$ cat src/rtl/icode_sequencer_if.sv
// Load / playback / processor-side bundle for icode_sequencer.
// Breakpoint signals exist only when ICODE_SEQ_BREAKPOINT_EN is defined.
interface icode_sequencer_if #(
  parameter int ICODE_W = 8,
  parameter int ADDR_W  = 4
);
  logic               load_en;
  logic [ADDR_W-1:0]  load_addr;
  logic [ICODE_W-1:0] load_data;
  logic               start;
  logic               stop;
  logic [ADDR_W-1:0]  len;
  logic               loop_en;
  logic               icode_ready;
  logic [ICODE_W-1:0] ICODE;
  logic               icode_valid;
  logic               busy;
  logic               done;
  logic [ADDR_W-1:0]  pc;
`ifdef ICODE_SEQ_BREAKPOINT_EN
  logic               bp_en;
  logic [ADDR_W-1:0]  bp_addr;
  logic               resume;
  logic               paused;

  modport slave (
    input  load_en, load_addr, load_data, start, stop, len, loop_en, icode_ready,
           bp_en, bp_addr, resume,
    output ICODE, icode_valid, busy, done, pc, paused
  );
  modport master (
    output load_en, load_addr, load_data, start, stop, len, loop_en, icode_ready,
           bp_en, bp_addr, resume,
    input  ICODE, icode_valid, busy, done, pc, paused
  );
`else
  modport slave (
    input  load_en, load_addr, load_data, start, stop, len, loop_en, icode_ready,
    output ICODE, icode_valid, busy, done, pc
  );
  modport master (
    output load_en, load_addr, load_data, start, stop, len, loop_en, icode_ready,
    input  ICODE, icode_valid, busy, done, pc
  );
`endif
endinterface

$ cat src/rtl/icode_sequencer.sv
// Program-playback source for the processor ICODE input: loadable program RAM,
// valid/ready playback with looping and stop. Optional breakpoint via ICODE_SEQ_BREAKPOINT_EN.
module icode_sequencer #(
  parameter int ICODE_W = 8,
  parameter int DEPTH   = 16,
  parameter int ADDR_W  = 4
) (
  input  logic             clk,
  input  logic             rst,
  icode_sequencer_if.slave bus
);

`ifdef ICODE_SEQ_BREAKPOINT_EN
  typedef enum logic [1:0] {IDLE = 2'd0, RUN = 2'd1, PAUSE = 2'd2} state_t;
`else
  typedef enum logic {IDLE = 1'b0, RUN = 1'b1} state_t;
`endif

  state_t             r_state;
  logic [ICODE_W-1:0] r_mem [DEPTH];
  logic [ICODE_W-1:0] r_icode;
  logic               r_valid;
  logic               r_done;
  logic [ADDR_W-1:0]  r_pc;
  logic [ADDR_W-1:0]  r_last;
  logic               w_at_last;
  logic [ADDR_W-1:0]  w_next;

  // len==0 wraps to DEPTH-1 naturally because DEPTH == 2**ADDR_W
  assign w_at_last = (r_pc == r_last);
  assign w_next    = w_at_last ? '0 : ADDR_W'(r_pc + 1'b1);

`ifdef ICODE_SEQ_BREAKPOINT_EN
  logic r_bp_hold;
  logic w_bp_first;
  logic w_bp_next;
  // r_bp_hold suppresses the breakpoint just resumed from until a different entry shows
  assign w_bp_first = bus.bp_en && (bus.bp_addr == '0);
  assign w_bp_next  = bus.bp_en && (w_next == bus.bp_addr) && !r_bp_hold;
`endif

  // Program RAM is deliberately not reset; writes only land while idle
  always_ff @(posedge clk) begin
    if (bus.load_en && r_state == IDLE) r_mem[bus.load_addr] <= bus.load_data;
  end

  always_ff @(posedge clk or negedge rst) begin
    if (!rst) begin
      r_state <= IDLE;
      r_icode <= '0;
      r_valid <= 1'b0;
      r_done  <= 1'b0;
      r_pc    <= '0;
      r_last  <= '0;
`ifdef ICODE_SEQ_BREAKPOINT_EN
      r_bp_hold <= 1'b0;
`endif
    end else begin
      r_done <= 1'b0;
      case (r_state)
        IDLE: begin
          if (!bus.stop && bus.start) begin
            r_last <= ADDR_W'(bus.len - 1'b1);
            r_pc   <= '0;
`ifdef ICODE_SEQ_BREAKPOINT_EN
            r_bp_hold <= 1'b0;
            if (w_bp_first) r_state <= PAUSE; else
`endif
            begin
              r_state <= RUN;
              r_icode <= r_mem[0];
              r_valid <= 1'b1;
            end
          end
        end
        RUN: begin
          if (bus.stop) begin
            r_state <= IDLE;
            r_icode <= '0;
            r_valid <= 1'b0;
            r_pc    <= '0;
          end else if (r_valid && bus.icode_ready) begin
            if (w_at_last && !bus.loop_en) begin
              r_state <= IDLE;
              r_icode <= '0;
              r_valid <= 1'b0;
              r_pc    <= '0;
              r_done  <= 1'b1;
            end else
`ifdef ICODE_SEQ_BREAKPOINT_EN
            if (w_bp_next) begin
              r_state <= PAUSE;
              r_pc    <= w_next;
              r_icode <= '0;
              r_valid <= 1'b0;
            end else
`endif
            begin
              r_pc    <= w_next;
              r_icode <= r_mem[w_next];
`ifdef ICODE_SEQ_BREAKPOINT_EN
              if (w_next != bus.bp_addr) r_bp_hold <= 1'b0;
`endif
            end
          end
        end
`ifdef ICODE_SEQ_BREAKPOINT_EN
        PAUSE: begin
          if (bus.stop) begin
            r_state <= IDLE;
            r_pc    <= '0;
          end else if (bus.resume) begin
            r_state   <= RUN;
            r_icode   <= r_mem[r_pc];
            r_valid   <= 1'b1;
            r_bp_hold <= 1'b1;
          end
        end
`endif
        default: r_state <= IDLE;
      endcase
    end
  end

  assign bus.ICODE       = r_icode;
  assign bus.icode_valid = r_valid;
  assign bus.busy        = (r_state != IDLE);
  assign bus.done        = r_done;
  assign bus.pc          = r_pc;
`ifdef ICODE_SEQ_BREAKPOINT_EN
  assign bus.paused      = (r_state == PAUSE);
`endif

endmodule

$ cat src/flat_wrapper.sv
// flat-port wrapper written by rule: the top's interface ports become plain ports
module icode_sequencer_flat 
#(
  parameter int ICODE_W = 8,
  parameter int DEPTH   = 16,
  parameter int ADDR_W  = 4
)
  (clk, rst, bus_load_en, bus_load_addr, bus_load_data, bus_start, bus_stop, bus_len, bus_loop_en, bus_icode_ready, bus_ICODE, bus_icode_valid, bus_busy, bus_done, bus_pc);
  icode_sequencer_if #(.ICODE_W(ICODE_W), .ADDR_W(ADDR_W)) bus_i ();
  input  logic clk;
  input  logic rst;
  input wire logic [$bits(bus_i.load_en)-1:0] bus_load_en;
  input wire logic [$bits(bus_i.load_addr)-1:0] bus_load_addr;
  input wire logic [$bits(bus_i.load_data)-1:0] bus_load_data;
  input wire logic [$bits(bus_i.start)-1:0] bus_start;
  input wire logic [$bits(bus_i.stop)-1:0] bus_stop;
  input wire logic [$bits(bus_i.len)-1:0] bus_len;
  input wire logic [$bits(bus_i.loop_en)-1:0] bus_loop_en;
  input wire logic [$bits(bus_i.icode_ready)-1:0] bus_icode_ready;
  output wire logic [$bits(bus_i.ICODE)-1:0] bus_ICODE;
  output wire logic [$bits(bus_i.icode_valid)-1:0] bus_icode_valid;
  output wire logic [$bits(bus_i.busy)-1:0] bus_busy;
  output wire logic [$bits(bus_i.done)-1:0] bus_done;
  output wire logic [$bits(bus_i.pc)-1:0] bus_pc;
  assign bus_i.load_en = bus_load_en;
  assign bus_i.load_addr = bus_load_addr;
  assign bus_i.load_data = bus_load_data;
  assign bus_i.start = bus_start;
  assign bus_i.stop = bus_stop;
  assign bus_i.len = bus_len;
  assign bus_i.loop_en = bus_loop_en;
  assign bus_i.icode_ready = bus_icode_ready;
  assign bus_ICODE = bus_i.ICODE;
  assign bus_icode_valid = bus_i.icode_valid;
  assign bus_busy = bus_i.busy;
  assign bus_done = bus_i.done;
  assign bus_pc = bus_i.pc;
  icode_sequencer #(.ICODE_W(ICODE_W), .DEPTH(DEPTH), .ADDR_W(ADDR_W)) u_core (.clk(clk), .rst(rst), .bus(bus_i));
endmodule
$ cat config.mk
export PLATFORM = ihp-sg13g2
export DESIGN_NAME = icode_sequencer_flat
export DESIGN_NICKNAME = d
export VERILOG_FILES = /design/src/rtl/icode_sequencer_if.sv /design/src/rtl/icode_sequencer.sv /design/src/flat_wrapper.sv
export SDC_FILE = /design/constraint.sdc
export NUM_CORES = 1
export LEC_CHECK = 0
export BUFFER_PORTS_ARGS = -buffer_cell sg13g2_buf_4
export CORE_ASPECT_RATIO = 1.75
export CORE_MARGIN = 17
export CORE_UTILIZATION = 45
export DETAILED_ROUTE_END_ITERATION = 8
export GPL_TIMING_DRIVEN = 0
export PLACE_DENSITY = 0.66
export REMOVE_ABC_BUFFERS = 1
export SYNTH_ARGS = -nofsm -noshare
export SYNTH_HDL_FRONTEND = slang
export SYNTH_SLANG_ARGS = --single-unit
$ cat constraint.sdc
create_clock -name clk -period 1.4 [get_ports clk]
set_clock_uncertainty 0.2 [all_clocks]
set_input_delay 0.35 -clock clk [delete_from_list [all_inputs] [get_ports clk]]
set_output_delay 0.35 -clock clk [all_outputs]
set_load 0.01 [all_outputs]
==> reports/summary.txt, run 1 <==
========================================================================================================
Count of placed standard cells in the final layout, fillers left out                                 962
Most numerous cell in the Yosys netlist                                                           mux2_1
Number of placement rows                                                                              60
Filler cells                                                                                        1388
Crit path largest cell delay                                                                     0.32 ns
Category of the critical setup timing path                                                  flop to flop
Via total after detailed routing                                                                    6112
Clk sinks                                                                                            147
Metal3 routing resource usage after global routing                                                 11.8%
Metal3 routed wirelength                                                                        11200 µm
Number of input and output port buffers inserted                                                      37
Number of tap instances                                                                                0
Synth-to-layout area growth                                                                        32.7%
Maximum clock insertion buffer count                                                                   3
Total DRC errors in the routed layout                                                                  0
GR Metal2 Demand/Resource                                                                          26.1%
Synth Register Bits                                                                                  147
Overflow left after global routing                                                                     0
Final WS setup                                                                                 -0.312 ns
Height of the die                                                                                 264 µm
Status                                                                                      complete, but fails checks
CP most frequent cell                                                                              buf_8
Initial antenna violation count                                                                        0
Min-delay worst type                                                                        input pin to flop
DRC violation total after the first TritonRoute iteration                                            446
Cell count after synthesis                                                                           659
Shortest clock period the worst path allows after layout                                         1.71 ns
Post-synth top cells                                                                        mux2_1 (161), dfrbpq_1 (147), o21ai_1 (54)
I/O Pins                                                                                              38
First-pass GRT wire length                                                                      45500 µm
Number of global-route vias before repair                                                           6083
Max-capacitance violation count                                                                        0
RSZ-0062 raised after global routing                                                                true
Area of the mapped netlist                                                                     13600 µm²
Leak Pwr                                                                                          897 nW
WL final                                                                                        30800 µm
Detailed Place HPWL                                                                             21300 µm
N_diodes                                                                                               0
Weighted congestion reported at the end of routability-driven placement                            0.495
Failing checks                                                                              max-fanout violations, negative setup slack
Slew at the pin with the worst max-slew slack                                                   0.313 ns
Number of levels the H-tree was split into                                                             5
Width of the chip                                                                                 166 µm
Root buffer selected by CTS                                                                        buf_8
Number of warnings printed during yosys synthesis                                                      1
Most used flip-flop cell after synthesis                                                        dfrbpq_1
Number of unique standard cell types used by synthesis                                                36
CTS tree                                                                                            done
Worst skew pair latency                                                                          0.37 ns
Largest area contributor in the netlist                                                         dfrbpq_1
Metal4 layer usage reported by global route                                                        2.08%
Net count, final                                                                                     974
DR WL/cell                                                                                       32.1 µm
Portion of the clock cycle consumed by the worst path in the final layout                           122%
Initial standard-cell utilization of the core                                                      45.9%
VDD IR max                                                                                       6.80 mV
Metal2 wire length                                                                              16300 µm
Drt first pass iters                                                                                   7
Metal4 WL                                                                                        3350 µm
Power per Cell Area                                                                           783 nW/µm²
Layer carrying the most global-route usage                                                        Metal2
Area share of the leading cell type in the synthesized netlist                                     52.8%
Leading cell types by total area after synthesis                                            dfrbpq_1 (53%), mux2_1 (21%), o21ai_1 (3.6%), a22oi_1 (1.9%), buf_2 (1.8%)
Setup crit start kind                                                                               flop
FMAX                                                                                             584 MHz
Number of cells after detailed placement                                                             816
Core area                                                                                      29700 µm²
Cell-by-cell listing of the critical path                                                   buf_8 -> buf_16 -> xnor2_1 -> and4_2 -> buf_8 -> o21ai_1 -> a221oi_1 -> nand2b_2 -> a21o_1
Data arrival time of the critical path                                                           1.76 ns
Top cell family by delay on the critical path                                               simple AND/OR/NAND/NOR gates
Vias per cell                                                                                       6.35
Total count of max-transition violations in the final report                                           0
Max-fanout violation count                                                                             1
Die Footprint                                                                                  43800 µm²
Worst path bufs/invs                                                                                   3
Count of antenna-violating nets left after detailed routing                                            0
Fin util                                                                                           60.9%
CP endpoint kind                                                                                    flop
Endpoints failing setup                                                                               15
Largest net degree at the start of global routing                                                     17
Slowest stage cell, crit path                                                                     and4_2
Slew Limit Headroom                                                                                87.5%
GR Util All Layers                                                                                 9.43%
Post-CTS clock slew at the launch and capture registers of the worst setup and hold paths        0.03 ns
Avg Cell Area, Syn                                                                              20.7 µm²
Sequential share of the synthesized area                                                           52.8%
Critical path fanouts, max                                                                             6
Hold Fails Final Rpt                                                                                   0
Share of cells above drive strength 1                                                              21.1%
Required @ worst endpoint                                                                        1.45 ns
Number of buffers inserted during clock tree synthesis                                                49
========================================================================================================
-- state kept, by name, indices dropped and copies added, names as in the netlist --
name                    flops
u_core.bus.ICODE            8
u_core.bus.busy             1
u_core.bus.done             1
u_core.bus.icode_valid      1
u_core.bus.pc               4
u_core.r_last               4
u_core.r_mem              128
-- power by group --
part / internal [W] / switching, W
registers: 0.00704 / 0.000376
clock network: 0.00341 / 0.00150
logic: 0.00101 / 0.000817
-- timing repair --
action | 4_1_cts | 5_1_grt
gates resized for setup | 101 | 26
pin swaps | 47 | 32
endpoints found under the hold margin | 9 | 0
setup buffers | 61 | 22
hold buffers | 10 | 0
endpoints found under the setup margin | 147 | 139
-- worst paths after layout --
| path | slack (ns) | startpoint | end | depth (start not counted) |
|---|---|---|---|---|
| setup / recovery | -0.31 | u_core.bus.pc[1] | u_core.bus.ICODE[5] | 9 |
| hold / removal | 0.01 | bus_load_data[3] | u_core.r_mem[0][3] | 2 |
| setup reg to reg | -0.31 | u_core.bus.pc[1] | u_core.bus.ICODE[5] | 9 |
| hold reg to reg | 0.11 | u_core.bus.ICODE[6] | u_core.bus.ICODE[6] | 2 |
| max in group asynchronous | 0.58 | rst | u_core.bus.pc[2] | 3 |
| min in group asynchronous | 0.10 | rst | u_core.r_last[3] | 2 |
-- cells in the final DEF (no fill, tap or decap), types with 3 or more instances in the layout --
cell	synthesis	final
a21o_1	5	5
a21oi_1	21	20
a221oi_1	13	13
a22oi_1	24	24
and2_1	4	3
buf_1	21	66
buf_16	1	20
buf_2	27	14
buf_4	7	46
buf_8	10	73
dfrbpq_1	147	143
dfrbpq_2	0	4
dlygate4sd3_1	0	10
inv_1	25	37
mux2_1	161	161
nand2_1	9	6
nand2_2	3	6
nand2b_1	16	15
nand3_1	15	15
nand4_1	3	3
nor2_1	32	16
nor2_2	4	20
nor2b_2	1	3
nor3_1	16	9
nor3_2	0	7
o21ai_1	54	54
or2_1	7	7
or3_1	9	8
tiehi	1	128
xnor2_1	8	8
-- per-stage QoR --
| step | setup slack [ns] | total power [W] | TNS, ns | cell area (µm²) | hold slack (ns) |
|---|---|---|---|---|---|
| global placement | -2.18 | 0.00897 | -83.32 | 14300 | 0.0957 |
| finish | -0.312 | 0.0142 | -2.68 | 18100 | 0.0113 |
| detailed placement | -1.13 | 0.00909 | -67.95 | 14700 | 0.106 |
| floorplan | -1.05 | 0.00844 | -20.76 | 13800 | 0.0891 |
| CTS | -0.288 | 0.0141 | -2.13 | 17700 | 0.000773 |
| global route | -0.370 | 0.0146 | -4.13 | 18100 | 0.00821 |
-- cell type report --
class	count	area [µm²]	area share (%)
repair buffers	180	2560	14.2
multi-input cells	418	5660	31.3
inverters	27	167	0.922
clock inverters	13	70.8	0.391
flip-flops and latches	147	7210	39.8
clock buffers	49	1500	8.31
tie cells	128	929	5.13
-- cells by family (layout without fill, tap and decap cells) --
| group | after synthesis | count (layout) | synth area share (%) |
|---|---|---|---|
| compound gates | 117 | 117 | 8.75 |
| xor+xnor | 9 | 9 | 0.958 |
| buf+inv | 93 | 269 | 6.82 |
| flops | 147 | 147 | 52.8 |
| mux | 163 | 163 | 22.0 |
| other cells | 1 | 128 | 0.0532 |
| simple gates | 129 | 129 | 8.66 |
-- routing by layer --
metal	vias up	share of wire [%]
Metal4	0	11
Metal1	2927	-
Metal5	-	0
Metal2	2859	53
Metal3	326	36
No activity file was read; power rests on OpenSTA's default activity.
==> run 2, diff against run 1 <==
--- a/config.mk
+++ b/config.mk
@@ -7,3 +7,2 @@
 export LEC_CHECK = 0
-export BUFFER_PORTS_ARGS = -buffer_cell sg13g2_buf_4
 export CORE_ASPECT_RATIO = 1.75
@@ -12,4 +11,5 @@
 export DETAILED_ROUTE_END_ITERATION = 8
+export DONT_BUFFER_PORTS = 1
 export GPL_TIMING_DRIVEN = 0
-export PLACE_DENSITY = 0.66
+export PLACE_DENSITY = 0.64
 export REMOVE_ABC_BUFFERS = 1
==> constraint.sdc (replaced) <==
create_clock -name clk -period 1.4 [get_ports clk]
set_clock_uncertainty 0.2 [all_clocks]
set_input_delay 0.28 -clock clk [delete_from_list [all_inputs] [get_ports clk]]
set_output_delay 0.28 -clock clk [all_outputs]
set_load 0.01 [all_outputs]
==> reports/summary.txt, run 2 (synthesis gave the netlist of run 1 again) <==
========================================================================================================
Category of the critical setup timing path                                                  flop to flop
Total DRC errors in the routed layout                                                                  0   unchanged
Logic gate share of total power                                                                    12.3%   -0.6 points
Metal2 wire length                                                                              17300 µm   +5.8%
Biggest register                                                                            u_core.r_mem
Net count, final                                                                                     928   -4.7%
Slew Limit Headroom                                                                                85.7%   -1.8 points
Area occupied by multi-input gates                                                              5640 µm²   -0.35%
Number of tap instances                                                                                0   unchanged
Switching pwr                                                                                  0.00273 W   +1.0%
CTS tree                                                                                            done
Most frequent standard cell in the layout excluding fill and tap cells                            mux2_1
CP endpoint kind                                                                                    flop
Min-delay worst type                                                                        input pin to flop
Cell-by-cell listing of the critical path                                                   buf_8 -> buf_16 -> xnor2_1 -> buf_1 -> and4_2 -> buf_8 -> o21ai_1 -> a221oi_1 -> nand2b_2 -> a21o_1
Area taken by flip-flops and latches                                                            7210 µm²   about the same
Overflow left after global routing                                                                     0   unchanged
Post-CTS clock slew at the launch and capture registers of the worst setup and hold paths        0.03 ns   about the same
Weighted congestion reported at the end of routability-driven placement                            0.508   +2.6%
Width of the chip                                                                                 166 µm   unchanged
Required @ worst endpoint                                                                        1.45 ns   about the same
Height of the die                                                                                 264 µm   unchanged
Power per Cell Area                                                                           813 nW/µm²   +3.8%
Hold Fails Final Rpt                                                                                   0   unchanged
Synth-to-layout area growth                                                                        27.4%
Placement Cell Area                                                                            14100 µm²   -4.7%
Largest register FFs                                                                                 128   unchanged
Number of levels the H-tree was split into                                                             5   unchanged
Maximum clock insertion buffer count                                                                   3   unchanged
Drt first pass iters                                                                                   5   -2
DR WL/cell                                                                                       33.9 µm   +5.8%
Portion of the clock cycle consumed by the worst path in the final layout                           131%   +8.3 points
Worst path bufs/invs                                                                                   4   +1
Root buffer selected by CTS                                                                        buf_8
Max-capacitance violation count                                                                        0   unchanged
Max-fanout violation count                                                                             1   unchanged
Slew at the pin with the worst max-slew slack                                                   0.358 ns   +0.0454 ns
Net Sw Frac                                                                                        19.3%   +0.25 points
Failing checks                                                                              max-fanout violations, negative setup slack
WL final                                                                                        31100 µm   +0.72%
Via total after detailed routing                                                                    5845   -4.4%
Endpoints failing setup                                                                               15   unchanged
Largest net degree at the start of global routing                                                     20   +3
CP most frequent cell                                                                              buf_8
Crit path largest cell delay                                                                     0.25 ns   -0.07 ns
Status                                                                                      complete, but fails checks
Setup crit start kind                                                                               flop
DRC violation total after the first TritonRoute iteration                                            458   +2.7%
Share of power burned in the clock network                                                         35.1%   +0.4 points
Number of global-route vias before repair                                                           5821   -4.3%
Top cell family by delay on the critical path                                               simple AND/OR/NAND/NOR gates
Shortest clock period the worst path allows after layout                                         1.83 ns   +0.116 ns
FMAX                                                                                             547 MHz   -6.4%
Share of cells above drive strength 1                                                              16.8%   -4.3 points
Filler cells                                                                                        1458   +5.0%
Metal4 WL                                                                                        2130 µm   -36%
Total count of max-transition violations in the final report                                           0   unchanged
GR Util All Layers                                                                                 9.17%   -0.27 points
Die Footprint                                                                                  43800 µm²   unchanged
Data arrival time of the critical path                                                           1.88 ns   +0.12 ns
Pint                                                                                            0.0114 W   -0.59%
Core area                                                                                      29700 µm²   unchanged
N_diodes                                                                                               0   unchanged
Detailed Place HPWL                                                                             20100 µm   -5.6%
Final Cell Area                                                                                17400 µm²   -3.9%
Critical path fanouts, max                                                                             4   -2
Final WS setup                                                                                 -0.428 ns   -0.116 ns
Fin util                                                                                           58.5%   -2.4 points
Sequential power share                                                                             52.6%   +0.2 points
Metal3 routed wirelength                                                                        11700 µm   +4.4%
Worst-case setup slack after placement                                                          -1.26 ns   -0.133 ns
Leak Pwr                                                                                          923 nW   +2.8%
Count of antenna-violating nets left after detailed routing                                            0   unchanged
Clk sinks                                                                                            147   unchanged
Highest-count cells in the layout ignoring fill and taps                                    mux2_1 (161), dfrbpq_1 (144), tiehi (128)
RSZ-0062 raised after global routing                                                                true
Number of input and output port buffers inserted                                                       0   -100%
Worst skew pair latency                                                                          0.37 ns   about the same
Number of buffers inserted during clock tree synthesis                                                49   unchanged
VDD IR max                                                                                       10.7 mV   +57%
Initial antenna violation count                                                                        0   unchanged
I/O Pins                                                                                              38   unchanged
Slowest stage cell, crit path                                                                   dfrbpq_2
Number of placement rows                                                                              60   unchanged
First-pass GRT wire length                                                                      44200 µm   -2.9%
Vias per cell                                                                                       6.38   +0.43%
Initial standard-cell utilization of the core                                                      45.9%   unchanged
========================================================================================================
-- run 2: cell types whose count changed in the layout (fill, tap and decap cells not counted), sizes merged --
cell / change
buf: -57
dlygate4sd3: +11
-- run 2: power by group through the flow --
| stage | sequential, W | clock (W) | combinational (W) |
|---|---|---|---|
| 6_report | 0.00743 | 0.00496 | 0.00174 |
| 3_3_place_gp | 0.00745 | 0 | 0.00134 |
| 5_1_grt | 0.00750 | 0.00516 | 0.00188 |
| 4_1_cts | 0.00742 | 0.00496 | 0.00166 |
| 2_1_floorplan | 0.00735 | 0 | 0.00109 |
| 3_5_place_dp | 0.00746 | 0 | 0.00143 |
-- run 2: worst paths after layout --
| check | startpoint | end | slack [ns] | cells after the start |
|---|---|---|---|---|
| min | bus_load_addr[1] | u_core.r_mem[2][0] | 0.04 | 4 |
| max | u_core.bus.pc[2] | u_core.bus.ICODE[5] | -0.43 | 10 |
| max reg2reg | u_core.bus.pc[2] | u_core.bus.ICODE[5] | -0.43 | 10 |
| max in group asynchronous | rst | u_core.r_last[1] | 0.35 | 3 |
| min in group asynchronous | rst | u_core.bus.pc[0] | 0.46 | 2 |
| min reg2reg | u_core.r_last[3] | u_core.r_last[3] | 0.11 | 2 |
-- run 2: final cells by class --
type                    instances  share of cell area [%]
flip-flops and latches        147                    41.5
multi-input cells             418                    32.4
tie cells                     128                    5.34
clock inverters                13                   0.407
inverters                      27                   0.898
clock buffers                  49                    8.65
repair buffers                134                    10.8
-- run 2: stage by stage --
stage	power, W	hold WS [ns]	cells	setup TNS [ns]
global placement	0.00880	0.103	720	-90.18
detailed placement	0.00890	0.104	758	-50.97
floorplan	0.00844	0.0891	720	-18.99
global route	0.0145	0.0338	916	-5.55
finish	0.0141	0.0374	916	-4.60
CTS	0.0140	0.0657	890	-3.70
-- run 2: repair_timing --
item / 4_1_cts / 5_1_grt
pin swaps: 45 / 14
endpoints found under the hold margin: 155 / 0
gates resized for setup: 89 / 12
hold buffers: 21 / 0
setup buffers: 52 / 7
setup endpoints to repair: 145 / 145
-- run 2: metal layers --
layer | global-route usage (%) | part of all wire (%) | vias up
Metal1 | - | - | 2833
Metal2 | 25.2 | 56 | 2755
Metal3 | 12.1 | 38 | 255
Metal4 | 1.42 | 6.9 | 2
Metal5 | 0 | 0.0032 | -
-- run 2: worst reg2reg max path, stage delays in order, from the launching register on --
cell,delay [ns]
dfrbpq_2,0.25
buf_8,0.11
buf_16,0.07
xnor2_1,0.09
buf_1,0.09
and4_2,0.24
buf_8,0.11
o21ai_1,0.06
a221oi_1,0.20
nand2b_2,0.17
a21o_1,0.12
==> run 3, diff against run 2 <==
- RECOVER_POWER: default -> 50
==> reports/summary.txt, run 3 (synthesis gave the netlist of run 1 again) <==
========================================================================================================
Clk sinks                                                                                            147   unchanged
Core area                                                                                      29700 µm²   unchanged
CTS tree                                                                                            done
Final WS setup                                                                                 -0.408 ns   +0.0199 ns
CP endpoint kind                                                                                    flop
Detailed Place HPWL                                                                             20100 µm   unchanged
Crit path largest cell delay                                                                     0.32 ns   +0.07 ns
Vias per cell                                                                                       6.42   +0.63%
Slew Limit Headroom                                                                                86.5%   +0.77 points
Total DRC errors in the routed layout                                                                  0   unchanged
Net count, final                                                                                     928   unchanged
Maximum clock insertion buffer count                                                                   3   unchanged
Setup crit start kind                                                                               flop
RSZ-0062 raised after global routing                                                                true
Total count of max-transition violations in the final report                                           0   unchanged
Setup crit end                                                                              u_core.bus.ICODE[0]
Max-fanout violation count                                                                             1   unchanged
Leak Pwr                                                                                          923 nW   about the same
Count of antenna-violating nets left after detailed routing                                            0   unchanged
Number of cells after detailed placement                                                             758   unchanged
Hold Fails Final Rpt                                                                                   0   unchanged
Number of global-route vias before repair                                                           5821   unchanged
Largest register FFs                                                                                 128   unchanged
Logic depth of the worst path, buffers included                                                       10   unchanged
Number of tap instances                                                                                0   unchanged
Via total after detailed routing                                                                    5882   +0.63%
Initial standard-cell utilization of the core                                                      45.9%   unchanged
Reg2Reg Setup Slack                                                                             -0.41 ns   +0.02 ns
Synth-to-layout area growth                                                                        26.7%
Drt first pass iters                                                                                   5   unchanged
Highest-count cells in the layout ignoring fill and taps                                    mux2_1 (161), dfrbpq_1 (144), tiehi (128)
Slowest stage cell, crit path                                                                   a221oi_1
Power per Cell Area                                                                           816 nW/µm²   +0.42%
WL final                                                                                        31200 µm   +0.31%
Final worst hold slack                                                                         0.0402 ns   +0.00276 ns
Initial antenna violation count                                                                        0   unchanged
Status                                                                                      complete, but fails checks
GR Util All Layers                                                                                 9.17%   unchanged
Worst reg-to-reg path cell count                                                                      10   unchanged
Share of cells above drive strength 1                                                              15.5%   -1.3 points
DR WL/cell                                                                                       34.0 µm   +0.31%
CP most frequent cell                                                                             buf_16
Worst path bufs/invs                                                                                   4   unchanged
Worst setup path startpoint                                                                 u_core.bus.pc[2]
Height of the die                                                                                 264 µm   unchanged
First-pass GRT wire length                                                                      44200 µm   unchanged
Number of input and output port buffers inserted                                                       0   unchanged
Post-CTS clock slew at the launch and capture registers of the worst setup and hold paths        0.03 ns   about the same
Shortest clock period the worst path allows after layout                                         1.81 ns   -0.0199 ns
Die Footprint                                                                                  43800 µm²   unchanged
Portion of the clock cycle consumed by the worst path in the final layout                           129%   -1.4 points
Critical path fanouts, max                                                                             6   +2
VDD IR max                                                                                       9.19 mV   -14%
Biggest register                                                                            u_core.r_mem
FF-to-FF End                                                                                u_core.bus.ICODE[0]
Category of the critical setup timing path                                                  flop to flop
Failing checks                                                                              max-fanout violations, negative setup slack
N_diodes                                                                                               0   unchanged
Setup TNS                                                                                       -6.71 ns   -2.11 ns
Overflow left after global routing                                                                     0   unchanged
Max-capacitance violation count                                                                        0   unchanged
Width of the chip                                                                                 166 µm   unchanged
Number of placement rows                                                                              60   unchanged
Min-delay worst type                                                                        input pin to flop
Cell-by-cell listing of the critical path                                                   buf_8 -> buf_16 -> xnor2_1 -> nand4_1 -> buf_4 -> buf_16 -> nand3_1 -> a221oi_1 -> or3_1 -> o21ai_1
Weighted congestion reported at the end of routability-driven placement                            0.508   unchanged
Endpoints failing setup                                                                               94   +79
Worst skew pair latency                                                                          0.37 ns   about the same
I/O Pins                                                                                              38   unchanged
Number of levels the H-tree was split into                                                             5   unchanged
Root buffer selected by CTS                                                                        buf_8
Top cell family by delay on the critical path                                               buffers and inverters
Number of buffers inserted during clock tree synthesis                                                49   unchanged
Slew at the pin with the worst max-slew slack                                                   0.339 ns   -0.0194 ns
Largest net degree at the start of global routing                                                     20   unchanged
Count of placed standard cells in the final layout, fillers left out                                 916   unchanged
Startpoint of the worst-slack reg-to-reg timing path                                        u_core.bus.pc[2]
Most frequent standard cell in the layout excluding fill and tap cells                            mux2_1
DRC violation total after the first TritonRoute iteration                                            407   -11%
Required @ worst endpoint                                                                        1.45 ns   about the same
Data arrival time of the critical path                                                           1.86 ns   -0.02 ns
FMAX                                                                                             553 MHz   +1.1%
========================================================================================================
==> run 3: metal layers <==
layer,routed length [µm],vias to the layer above,track usage (%)
Metal4,2220,0,1.42
Metal3,11700,259,12.1
Metal1,-,2834,-
Metal2,17200,2789,25.2
Metal5,0,-,0
==> run 3: power breakdown <==
| group | switching (W) | internal, W |
|---|---|---|
| Clock | 0.00154 | 0.00341 |
| Combinational | 0.000788 | 0.000941 |
| Sequential | 0.000388 | 0.00704 |
==> run 3: worst min-delay path, stage by stage <==
cell     delay (ns)
nand2_2        0.03
nor3_2         0.05
buf_8          0.09
mux2_1         0.09
==> run 3: worst min-delay path by stage <==
| stage | start | endpoint | depth (start not counted) |
|---|---|---|---|
| finish | bus_load_addr[1] | u_core.r_mem[2][0] | 4 |
| global route | bus_load_addr[1] | u_core.r_mem[2][0] | 4 |
| CTS | bus_start | u_core.r_last[2] | 5 |
| detailed placement | u_core.r_last[3] | u_core.r_last[3] | 2 |
| global placement | u_core.r_last[3] | u_core.r_last[3] | 2 |
| floorplan | u_core.r_last[0] | u_core.r_last[0] | 2 |
==> run 3: through the flow <==
stage	worst slack (ns)	cell area (µm²)	power, W	util, %
after floorplan	-1.05	13800	0.00844	-
after global placement	-2.52	13800	0.00880	46.4
after detailed placement	-1.26	14100	0.00890	47.3
after CTS	-0.392	17100	0.0140	57.5
after global routing	-0.482	17300	0.0145	58.2
final	-0.408	17300	0.0141	58.2
==> run 3: area by class of cell <==
class	instances	area (µm²)
repair buffers	134	1820
clock inverters	13	70.8
fillers	1476	12400
tie cells	128	929
multi-input cells	418	5610
inverters	27	149
clock buffers	49	1500
flip-flops and latches	147	7210
==> run 3: what timing repair did <==
action | 4_1_cts | 5_1_grt
endpoints found under the hold margin | 155 | 0
setup endpoints to repair | 145 | 145
hold buffers | 21 | 0
resized for setup | 89 | 12
gates cloned | 0 | 0
pin swaps | 45 | 14
setup buffers | 52 | 7
